`config.mk`:
```
export PLATFORM = asap7
export DESIGN_NAME = pe_node_controller
export DESIGN_NICKNAME = d
export VERILOG_FILES = /design/src/rtl/pe_node_controller.sv
export SDC_FILE = /design/constraint.sdc
export NUM_CORES = 1
export LEC_CHECK = 0
export BUFFER_PORTS_ARGS = -buffer_cell BUFx2_ASAP7_75t_R
export CORE_MARGIN = 2.5
export CORE_UTILIZATION = 45
export CORNER = TC
export CTS_CLUSTER_SIZE = 16
export DETAILED_ROUTE_END_ITERATION = 12
export PLACE_DENSITY = 0.67
export SYNTH_ARGS = -nofsm -noshare
export SYNTH_HDL_FRONTEND = slang
export SYNTH_SLANG_ARGS = --single-unit
```
`constraint.sdc`:
```
# times in ps, capacitances in fF
create_clock -name clk -period 570 [get_ports clk]
set_input_delay 85.5 -clock clk [delete_from_list [all_inputs] [get_ports clk]]
set_output_delay 85.5 -clock clk [all_outputs]
set_load 1 [all_outputs]
```
`src/rtl/pe_node_controller.sv`:
```
// PE node controller: input FIFO, CONFIG/READ/CALC packet handling and the per-layer broadcast/compute FSM.
// Build option: define PE_NODE_READ_EN to enable the READ response path.
`ifndef ROUTER_WIDTH
`define ROUTER_WIDTH 36
`endif
`ifndef TOT_FIFO_DEPTH
`define TOT_FIFO_DEPTH 4
`endif
`ifndef PeLayerNoBus
`define PeLayerNoBus 3:0
`endif

module pe_node_controller #(
    parameter int PE_ID      = 0,
    parameter int FIFO_DEPTH = `TOT_FIFO_DEPTH
) (
    input  logic                     clk,
    input  logic                     rst,
    input  logic                     in_data_valid,
    input  logic [`ROUTER_WIDTH-1:0] in_data,
    output logic                     upstream_credit,
    output logic                     out_data_valid,
    output logic [`ROUTER_WIDTH-1:0] out_data,
    input  logic                     downstream_credit,
    output logic                     rf_wr_en,
    output logic [9:0]               rf_wr_addr,
    output logic [15:0]              rf_wr_data,
    output logic                     rf_rd_en,
    output logic [9:0]               rf_rd_addr,
    input  logic [15:0]              rf_rd_data,
    output logic                     bcast_start,
    input  logic                     bcast_done,
    output logic                     comp_start,
    output logic [`PeLayerNoBus]     comp_layer,
    input  logic                     comp_done,
    output logic                     done
);
    localparam int RW    = `ROUTER_WIDTH;
    localparam int PTR_W = (FIFO_DEPTH > 1) ? $clog2(FIFO_DEPTH) : 1;
    localparam int CNT_W = $clog2(FIFO_DEPTH) + 1;

    localparam logic [3:0] INFO_CONFIG   = 4'd1;
    localparam logic [3:0] INFO_READ     = 4'd2;
    localparam logic [3:0] INFO_CALC     = 4'd3;
    localparam logic [3:0] INFO_FIN_BC   = 4'd4;
    localparam logic [3:0] INFO_FIN_COMP = 4'd5;

    localparam logic [2:0] S_IDLE    = 3'd0;
    localparam logic [2:0] S_BCAST   = 3'd1;
    localparam logic [2:0] S_SEND_FB = 3'd2;
    localparam logic [2:0] S_WAIT_FB = 3'd3;
    localparam logic [2:0] S_COMP    = 3'd4;
    localparam logic [2:0] S_SEND_FC = 3'd5;
    localparam logic [2:0] S_WAIT_FC = 3'd6;

    logic [2:0]          state;
    logic [`PeLayerNoBus] layer_no, layer_idx, last_idx;
    localparam int LNW = $bits(layer_no);

    // ---------------- input FIFO ----------------
    logic [RW-1:0]    fifo_mem [FIFO_DEPTH];
    logic [PTR_W-1:0] wr_ptr, rd_ptr;
    logic [CNT_W-1:0] fifo_cnt;
    logic             fifo_empty, fifo_full, push, pop;

    function automatic logic [PTR_W-1:0] ptr_inc(input logic [PTR_W-1:0] p);
        return (p == PTR_W'(FIFO_DEPTH - 1)) ? '0 : p + PTR_W'(1);
    endfunction

    assign fifo_empty = (fifo_cnt == '0);
    assign fifo_full  = (fifo_cnt == CNT_W'(FIFO_DEPTH));
    assign push       = in_data_valid && !fifo_full;

    always_ff @(posedge clk) begin
        if (push) fifo_mem[wr_ptr] <= in_data;
    end

    always_ff @(posedge clk or posedge rst) begin
        if (rst) begin
            wr_ptr   <= '0;
            rd_ptr   <= '0;
            fifo_cnt <= '0;
        end else begin
            if (push) wr_ptr <= ptr_inc(wr_ptr);
            if (pop)  rd_ptr <= ptr_inc(rd_ptr);
            if (push && !pop)      fifo_cnt <= fifo_cnt + CNT_W'(1);
            else if (!push && pop) fifo_cnt <= fifo_cnt - CNT_W'(1);
        end
    end

    logic [RW-1:0] head;
    logic [3:0]    head_info;
    logic [15:0]   head_addr, head_data;
    logic          for_me, addr_zero;

    assign head      = fifo_mem[rd_ptr];
    assign head_info = head[35:32];
    assign head_addr = head[31:16];
    assign head_data = head[15:0];
    assign for_me    = (head_addr[15:10] == 6'(PE_ID));
    assign addr_zero = (head_addr == '0);

    // ---------------- output credit and send arbitration ----------------
    logic [CNT_W-1:0] out_credit;
    logic             has_credit, fin_pending, fin_send, resp_send;
    logic             resp_valid;
    logic [15:0]      resp_addr, resp_data;

    assign has_credit  = (out_credit != '0);
    assign fin_pending = (state == S_SEND_FB) || (state == S_SEND_FC);
    assign fin_send    = fin_pending && has_credit;
    assign resp_send   = resp_valid && has_credit && !fin_pending;

    assign out_data_valid = fin_send || resp_send;
    always_comb begin
        out_data = '0;
        if (fin_send)
            out_data = RW'({(state == S_SEND_FB) ? INFO_FIN_BC : INFO_FIN_COMP, 16'h0, 16'(PE_ID)});
        else if (resp_send)
            out_data = RW'({INFO_READ, resp_addr, resp_data});
    end

    always_ff @(posedge clk or posedge rst) begin
        if (rst)
            out_credit <= CNT_W'(FIFO_DEPTH);
        else if (out_data_valid && !downstream_credit)
            out_credit <= out_credit - CNT_W'(1);
        else if (!out_data_valid && downstream_credit)
            out_credit <= out_credit + CNT_W'(1);
    end

    // ---------------- READ path ----------------
`ifdef PE_NODE_READ_EN
    logic        read_local, rd_pend;
    logic [15:0] rd_addr_q;

    assign read_local = (head_info == INFO_READ) && for_me;
    // A READ waits until the single response slot (including a capture in flight) is free.
    assign pop        = !fifo_empty && !(read_local && (resp_valid || rd_pend));
    assign rf_rd_en   = pop && read_local;
    assign rf_rd_addr = rf_rd_en ? head_addr[9:0] : '0;

    always_ff @(posedge clk or posedge rst) begin
        if (rst) begin
            rd_pend    <= 1'b0;
            rd_addr_q  <= '0;
            resp_valid <= 1'b0;
            resp_addr  <= '0;
            resp_data  <= '0;
        end else begin
            rd_pend <= rf_rd_en;
            if (rf_rd_en) rd_addr_q <= head_addr;
            if (rd_pend) begin
                resp_valid <= 1'b1;
                resp_addr  <= rd_addr_q;
                resp_data  <= rf_rd_data;
            end else if (resp_send) begin
                resp_valid <= 1'b0;
            end
        end
    end
`else
    logic unused_rd_data;
    assign unused_rd_data = ^rf_rd_data;
    assign pop        = !fifo_empty;
    assign rf_rd_en   = 1'b0;
    assign rf_rd_addr = '0;
    assign resp_valid = 1'b0;
    assign resp_addr  = '0;
    assign resp_data  = '0;
`endif

    // ---------------- CONFIG path and credit return ----------------
    always_ff @(posedge clk or posedge rst) begin
        if (rst) begin
            upstream_credit <= 1'b0;
            rf_wr_en        <= 1'b0;
            rf_wr_addr      <= '0;
            rf_wr_data      <= '0;
            layer_no        <= '0;
        end else begin
            upstream_credit <= pop;
            rf_wr_en        <= 1'b0;
            if (pop && head_info == INFO_CONFIG) begin
                if (addr_zero) begin
                    layer_no <= head_data[`PeLayerNoBus];
                end else if (for_me) begin
                    rf_wr_en   <= 1'b1;
                    rf_wr_addr <= head_addr[9:0];
                    rf_wr_data <= head_data;
                end
            end
        end
    end

    // ---------------- layer FSM ----------------
    assign last_idx   = (layer_no == '0) ? '0 : layer_no - LNW'(1);
    assign comp_layer = layer_idx;

    always_ff @(posedge clk or posedge rst) begin
        if (rst) begin
            state       <= S_IDLE;
            layer_idx   <= '0;
            bcast_start <= 1'b0;
            comp_start  <= 1'b0;
            done        <= 1'b0;
        end else begin
            bcast_start <= 1'b0;
            comp_start  <= 1'b0;
            done        <= 1'b0;
            case (state)
                S_IDLE: if (pop && head_info == INFO_CALC) begin
                    layer_idx   <= '0;
                    state       <= S_BCAST;
                    bcast_start <= 1'b1;
                end
                S_BCAST:   if (bcast_done) state <= S_SEND_FB;
                S_SEND_FB: if (fin_send)   state <= S_WAIT_FB;
                S_WAIT_FB: if (pop && head_info == INFO_FIN_BC) begin
                    state      <= S_COMP;
                    comp_start <= 1'b1;
                end
                S_COMP:    if (comp_done)  state <= S_SEND_FC;
                S_SEND_FC: if (fin_send)   state <= S_WAIT_FC;
                S_WAIT_FC: if (pop && head_info == INFO_FIN_COMP) begin
                    if (layer_idx == last_idx) begin
                        state <= S_IDLE;
                        done  <= 1'b1;
                    end else begin
                        layer_idx   <= layer_idx + LNW'(1);
                        state       <= S_BCAST;
                        bcast_start <= 1'b1;
                    end
                end
                default: state <= S_IDLE;
            endcase
        end
    end

endmodule

```
==> results of run 1 <==
-- worst max-delay path: stages (launching register included) --
cell	delay, ps
DFFASRHQNx1	69
BUFx10	42
OA211x2	64
OR4x1	37
OR5x1	65
NAND2x2	24
INVx2	61
OA211x2	78
AOI21x1	14
-- cell type report --
class / count / share of cell area [%]
sequential: 196 / 42.15
multi-input combinational: 628 / 40.86
timing repair buffer: 90 / 4.790
tie: 97 / 2.898
inverter: 92 / 2.769
clock buffer: 18 / 2.599
tap: 126 / 2.510
clock inverter: 14 / 1.424
-- routing by layer --
metal  share of wire, %  vias up
M1                    -     3418
M2                   42     4490
M3                   43      346
M4                  8.2      101
M5                  6.3        2
M6                    0        0
M7                    0        -
-- state kept, by name (all words and copies together) (netlist names), 2 cells and up --
name / flops
rf_wr_data: 16
wr_ptr: 2
state: 3
fifo_cnt: 3
comp_layer: 4
fifo_mem: 144
layer_no: 4
rf_wr_addr: 10
rd_ptr: 2
out_credit: 3
-- power by group through the flow --
stage          logic (mW)  registers (mW)  clock network, mW
2_1_floorplan       0.817           0.867                  0
3_3_place_gp        0.883           0.881                  0
3_5_place_dp        0.887           0.882                  0
4_1_cts             0.891           0.868              0.325
5_1_grt             0.939           0.879              0.337
6_report            0.885           0.867              0.321
-- cell usage after synthesis (15+ instances only) --
master         n
AO21x1       183
NOR2x1       165
DFFHQNx1     144
BUFx2         98
INVx1         91
DFFASRHQNx1   52
NAND2x1       52
OA211x2       45
AND2x2        39
OR3x1         20
OA21x2        18
AND3x1        16
OR2x2         16
AOI21x1       15
-- cell families after synthesis --
family / after synthesis / synth area share (%)
other: 2 / 0.06526
xor gates and xnor gates: 9 / 1.077
AOI/OAI and AO/OA: 285 / 21.36
DFF: 196 / 46.03
buffers and inverters: 198 / 9.278
and+or+nand+nor: 334 / 22.19
-- worst paths after layout --
kind,to,start,slack [ps],cells after the start
worst max-delay path,rf_wr_data[4],rd_ptr[0],52,8
worst min-delay path,fifo_cnt[0],in_data_valid,15,2
worst max register to register,rf_wr_data[4],rd_ptr[0],52,8
worst min register to register,rf_wr_data[6],rf_wr_data[6],58,1
max in group asynchronous,rf_wr_data[11],rst,429,3
min in group asynchronous,rf_wr_en,rst,29,2
-- stage by stage --
step	cells	hold WS (ps)	utilization, %	setup WS, ps	power [mW]
floorplan	1119	56.03	-	176.7	1.684
global placement	1229	58.07	48.10	59.14	1.764
detailed placement	1229	57.84	48.10	58.77	1.770
CTS	1261	11.63	50.12	58.84	2.084
global route	1261	10.02	50.12	41.65	2.155
finish	1261	15.36	50.12	51.83	2.073
==> metrics.txt, run 1 <==
max_slew headroom=45.36%; switching power total=0.7237 mW; n_diodes=0; hpwl dp=1790 µm; Most Used Layer, Global Route=M2; Synth Area per Inst=0.1309 µm²; WP data arrival=584 ps; hold buffer count at CTS=0; average wire per standard cell=2.041 µm; share of the synthesized area in the top cell type=31.32%; CTS tree=built; final hold vios=0; Final setup viols=0; largest net degree at the start of global routing=95; Syn. warnings=1; CTS resizes=0; Worst setup SP type=flip-flop; Residual DRC=0; Layout Skew=6.577 ps; port buffer count=79; cell count after synthesis=1,024; first-pass GRT wire length=3994 µm; post-synthesis cell type count=37; status=complete, no violations; clock power share=15.5%; Rows=63; final setup TNS=0 ps; global routing usage on M4=2.432%; Flop pwr share=41.8%; asr flop ratio synth=26.53%; nets=1,180; htree depth=4; Final Max Tran Viols=0; deepest clock path buffer count=2; switching share of power=34.91%; max frequency=1930 MHz; largest cells by area after synthesis=DFFHQNx1, DFFASRHQNx1, AO21x1, NOR2x1, BUFx2; via count=8,357; grt ovf=0; Pleak=108.5 nW; final worst-path cycle share=90.91%; M2 Track Usage GR=14.05%; grt M3 use=11.16%; Critical Path Fanout Max=94; Core Box Area=292.1 µm²; crit path time final=518.2 ps; vias per inst=6.627; io pins=141; commonest cells after routing, fill and taps aside=AO21x1, NOR2x1, DFFHQNx1; placed inst area=140.5 µm²; die span in y=22.26 µm; routed length on M4=211 µm; CTS sink count=196; pwr dens=14,160 nW/µm²; clk slew on worst S/H paths=19 ps; Tightest Pin Transition=174.9 ps; Initial Utilization=45.89%; peak supply drop=0.004203 V; post-synthesis instance area=134.0 µm²; Critical Path RT=636 ps; Reg area=61.70 µm²; most common cell after layout, fill and taps aside=AO21x1; register area share after synthesis=46.03%; internal power=1.349 mW; Multi-input gate area=59.82 µm²; Iteration-0 DRC Markers=133; dominant synthesized flop cell=DFFHQNx1; Finished Cell Area=146.4 µm²; total CTS buffers=17; CTS Root Cell=BUFx4; Die ar.=495.5 µm²; Chip Width=22.26 µm; RSZ-0062 raised after global routing=false; Synth Register Bits=196; GRT Total Usage=6.199%; Combinational Power Share=42.7%; critical path capture point type=flip-flop; Detail Route M3 WL=1119 µm; Placer Congestion=0.5102; layout filler cell count=1,548; proportion of layout cells with a drive suffix above 1=22.73%; Post-CTS Setup Bufs=0; MaxCap Viol Count=0; Routed M2 length=1082 µm; Synth-to-Final Area Change=9.212%; final wirelength=2574 µm; largest area contributor in the netlist=DFFHQNx1; Setup CP Type=flip-flop to flip-flop; HP Class=input pin to flip-flop; worst-skew pair later-pin latency=88 ps; Routed Antenna Nets=0; vias in the first global route=7,559; 1st-pass router iterations=2
No activity file was read; power rests on OpenSTA's default activity.
==> run 2, diff against run 1 <==
Settings changed: BUFFER_PORTS_ARGS -buffer_cell BUFx2_ASAP7_75t_R to -buffer_cell BUFx3_ASAP7_75t_R, REMOVE_ABC_BUFFERS set to 1.
==> metrics.txt, run 2 (same netlist as run 1, synthesis figures left out) <==
final setup TNS=0 ps; Worst setup SP type=flip-flop; max_slew headroom=38.65%; hold buffer count at CTS=0; Critical Path Fanout Max=27; nets=1,184; most common cell after layout, fill and taps aside=AO21x1; Residual DRC=0; critical path capture point type=flip-flop; Iteration-0 DRC Markers=169; top flop regs=fifo_mem: 144 flops, rf_wr_data: 16 flops, rf_wr_addr: 10 flops; r2r setup slk=81 ps; via count=8,290; 1st-pass router iterations=4; Post-CTS Setup Bufs=0; largest net degree at the start of global routing=68; Crit-path slowest cell=OA211x2; final hold vios=0; HP Class=input pin to asynchronous set/reset pin; io pins=141; Tightest Pin Transition=196.3 ps; Top reg by flops=fifo_mem; r2r endpoint=rf_wr_data[1]; launching point of the worst reg2reg path=rd_ptr[1]; CTS resizes=0; Post-Place Setup Slack=94.58 ps; CTS sink count=196; R2R depth=9; total CTS buffers=17; Initial Utilization=45.89%; Finished Cell Area=149.9 µm²; die span in y=22.26 µm; Critical Path RT=637 ps; max reg flops=144; commonest cells after routing, fill and taps aside=AO21x1, NOR2x1, DFFHQNx1; WP buf/inv=3; Routed Antenna Nets=0; final wirelength=2531 µm; crit path time final=489.5 ps; Layout Skew=9.311 ps; clk slew on worst S/H paths=20 ps; CP Cell Sequence=INVx1 -> OA211x2 -> OR4x1 -> OR5x1 -> NAND2x2 -> INVx2 -> BUFx3 -> NAND2x1 -> OA21x2; htree depth=4; n_diodes=0; Fin Hold WS=9.992 ps; RSZ-0062 raised after global routing=false; max frequency=2043 MHz; GRT Total Usage=6.112%; Core Box Area=292.1 µm²; grt ovf=0; CTS Root Cell=BUFx4; MaxCap Viol Count=0; first-pass GRT wire length=3963 µm; Worst Setup Slack, final=80.50 ps; Crit path max-delay family=simple AND/OR/NAND/NOR gates; vias per inst=6.553; peak supply drop=0.004493 V; Final setup viols=0; Die ar.=495.5 µm²; pwr dens=14,220 nW/µm²; Pleak=113.8 nW; proportion of layout cells with a drive suffix above 1=23.00%; Synth-to-Final Area Change=11.83%; WP data arrival=557 ps; Chip Width=22.26 µm; deepest clock path buffer count=2; Placer Congestion=0.5087; port buffer count=79; Detail Route M3 WL=1137 µm; routed length on M4=212 µm; final worst-path cycle share=85.88%; average wire per standard cell=2.001 µm; CTS tree=built; Rows=63; Routed M2 length=1066 µm; worst-skew pair later-pin latency=90 ps; Final Max Tran Viols=0; Setup CP Type=flip-flop to flip-flop; placed inst area=141.9 µm²; hpwl dp=1762 µm; status=complete, no violations; CP max stage delay=73 ps; vias in the first global route=7,546
==> run 2: changes by cell type in the layout (fill, tap and decap cells not counted) <==
cell and delta:
INVx6 -2, BUFx10 -1, INVx5 -3, INVx3 -3, CKINVDCx8 +5, BUFx24 +2
BUFx2 -79, BUFx3 +84, CKINVDCx9p33 +1
==> run 2: worst max path at each step <==
stage	cells after the start	startpoint	slack [ps]	end
5_1_grt	9	rd_ptr[1]	63	rf_wr_data[0]
6_report	9	rd_ptr[1]	81	rf_wr_data[1]
3_5_place_dp	9	rd_ptr[1]	95	rf_wr_data[0]
2_1_floorplan	9	rd_ptr[0]	-318	rf_wr_data[10]
4_1_cts	9	rd_ptr[1]	88	rf_wr_data[0]
3_3_place_gp	9	rd_ptr[1]	100	rf_wr_data[3]
==> run 2: metal layers <==
layer  global-route usage (%)  up-vias  part of all wire, %
M7                          0        -                    0
M6                          0        0                    0
M5                      2.037        2                  4.5
M4                      2.610       99                  8.4
M3                      11.25      327                   45
M2                      14.04     4436                   42
M1                          -     3426                    -
==> run 2: layout make-up <==
cell class	count	area, µm²
Multi-Input combinational cell	628	59.82
Tie cell	97	4.243
Clock inverter	12	3.339
Clock buffer	20	4.680
Inverter	92	4.053
Fill cell	1493	142.2
Tap cell	126	3.674
Sequential cell	196	61.70
Timing Repair Buffer	94	8.398
==> run 2: worst register-to-register path, delay by kind of cell, from the launching register on <==
| kind | cells | stage delay [ps] |
|---|---|---|
| AND/OR/NAND/NOR | 4 | 174 |
| buffers and inverters | 3 | 134 |
| AO/OA/AOI/OAI | 2 | 100 |
| flip-flops | 1 | 60 |
==> run 2: power breakdown <==
| part | leakage, nW | internal (mW) | switching (mW) |
|---|---|---|---|
| combinational | 63.0 | 0.475 | 0.421 |
| sequential | 41.5 | 0.730 | 0.136 |
| clock | 9.35 | 0.194 | 0.176 |
| total | 114 | 1.40 | 0.733 |
==> run 2: metrics by stage <==
step	utilization, %	power [mW]	instances
5_1_grt	51.32	2.217	1265
3_3_place_gp	48.58	1.776	1233
6_report	51.32	2.132	1265
4_1_cts	51.32	2.147	1265
2_1_floorplan	-	1.652	1013
3_5_place_dp	48.58	1.782	1233
==> run 3, diff against run 2 <==
Settings changed: CORE_UTILIZATION 45 to 60, PLACE_DENSITY 0.67 to 0.85, RECOVER_POWER set to 100.
==> metrics.txt, run 3 (same netlist as run 1, synthesis figures left out) <==
GRT Total Usage=7.368%; Worst setup SP type=flip-flop; Crit-path slowest cell=OA211x2; vias in the first global route=7,890; vias per inst=6.883; Critical Path RT=633 ps; internal power=1.348 mW; n_diodes=0; Cell Count Post-Placement=1,215; nets=1,184; hpwl dp=1710 µm; via count=8,583; Flop pwr share=42.0%; WHS Path Cells=2; io pins=141; critical path capture point type=flip-flop; Combinational Power Share=42.9%; final hold vios=0; port buffer count=79; Residual DRC=0; largest net degree at the start of global routing=59; Final Max Tran Viols=0; final setup TNS=0 ps; Critical Path Fanout Max=39; switching share of power=34.92%; switching power total=0.7233 mW; final worst-path cycle share=94.61%; Pleak=109.2 nW; 1st-pass router iterations=4; max_slew headroom=36.92%; CP max stage delay=70 ps; total CTS buffers=17; Setup CP Type=flip-flop to flip-flop; peak supply drop=0.004807 V; Routed Antenna Nets=0; RSZ-0062 raised after global routing=false; pwr dens=14,130 nW/µm²; Top reg by flops=fifo_mem; WP data arrival=603 ps; Detail Route M3 WL=1134 µm; average wire per standard cell=1.953 µm; most common cell after layout, fill and taps aside=AO21x1; commonest cells after routing, fill and taps aside=AO21x1, NOR2x1, DFFHQNx1; Rows=54; CTS tree=built; CTS Root Cell=BUFx4; deepest clock path buffer count=2; Iteration-0 DRC Markers=212; CP Cell Sequence=BUFx3 -> NAND2x1 -> OA211x2 -> OR4x1 -> OR5x1 -> NAND2x2 -> INVx3 -> OA211x2 -> AOI21x1; R2R depth=9; CTS sink count=196; grt ovf=0; Core Box Area=217.3 µm²; max frequency=1854 MHz; Die ar.=397.9 µm²; Layout Skew=6.836 ps; first-pass GRT wire length=3836 µm; placed inst area=141.3 µm²; top flop regs=fifo_mem: 144 flops, rf_wr_data: 16 flops, rf_wr_addr: 10 flops; layout filler cell count=1,174; Routed M2 length=882 µm; clk slew on worst S/H paths=18 ps; Initial Utilization=61.69%; Layout Cells excl Fill=1,247; Placer Congestion=0.5348; most used cell, CP=OA211x2; Final setup viols=0; fin util=67.45%; proportion of layout cells with a drive suffix above 1=22.91%; Fin Hold WS=12.98 ps; die span in y=19.95 µm; crit path time final=539.3 ps; clock power share=15.1%; Synth-to-Final Area Change=9.343%; MaxCap Viol Count=0; htree depth=4; routed length on M4=274 µm; HP Class=input pin to flip-flop; max reg flops=144; Finished Cell Area=146.6 µm²; final wirelength=2435 µm; worst-skew pair later-pin latency=87 ps; Chip Width=19.95 µm; status=complete, no violations; Tightest Pin Transition=201.8 ps
==> run 3: cell count changes in the layout (fill, tap and decap cells not counted), moves of 2 or more <==
cell,before,now
BUFx2,0,47
BUFx6f,3,1
INVx3,1,4
CKINVDCx8,5,0
BUFx3,91,46
BUFx10,16,18
INVx6,2,0
INVx2,2,0
INVx5,0,4
BUFx24,3,0
==> run 3: path summary, 6_finish.rpt <==
path,start,endpoint,slack (ps)
setup / recovery,rd_ptr[0],rf_wr_data[13],31
hold / removal,in_data_valid,fifo_cnt[0],13
min in group asynchronous,rst,comp_layer[0],42
setup reg to reg,rd_ptr[0],rf_wr_data[13],31
hold reg to reg,rf_wr_data[7],rf_wr_data[7],58
max in group asynchronous,rst,rf_wr_addr[5],376
==> run 3: worst max-delay path, delay by kind of cell (launching register included) <==
kind | cells | cell delay, ps
AND/OR/NAND/NOR | 4 | 177
AO/OA/AOI/OAI | 3 | 127
buffers and inverters | 2 | 124
flip-flops | 1 | 64
==> run 3: area by class of cell <==
class	count	area, µm²	area share [%]
clock inverters	13	2.231	1.522
well taps	108	3.149	2.149
flip-flops and latches	196	61.70	42.10
tie cells	97	4.243	2.895
clock buffers	19	3.776	2.576
multi-input cells	628	59.82	40.81
inverters	92	4.053	2.765
repair buffers	94	7.596	5.183
==> run 3: metal layers <==
metal / vias to the layer above / part of all wire, % / GRT usage, %
M3: 479 / 47 / 14.61
M1: 3426 / - / -
M6: 0 / 0 / 0
M2: 4572 / 36 / 15.93
M7: - / 0 / 0
M4: 102 / 11 / 2.696
M5: 4 / 6.0 / 2.807
==> run 3: power by group through the flow <==
stage          logic (mW)  registers (mW)  clock network [mW]
2_1_floorplan       0.750           0.902                   0
3_3_place_gp        0.890           0.880                   0
3_5_place_dp        0.899           0.883                   0
4_1_cts             0.905           0.870               0.315
5_1_grt             0.938           0.880               0.326
6_report            0.889           0.869               0.313
==> run 3: repair_timing <==
item | 4_1_cts | 5_1_grt
resized for setup | 0 | 1
hold buffers | 0 | 0
endpoints found under the setup margin | 0 | 12
setup buffers | 0 | 0
==> run 3: stage by stage <==
step	total power, mW	setup WS [ps]
after floorplan	1.652	-317.9
after global placement	1.770	14.55
after detailed placement	1.783	8.588
after CTS	2.090	7.555
after global routing	2.145	17.29
final	2.071	30.70
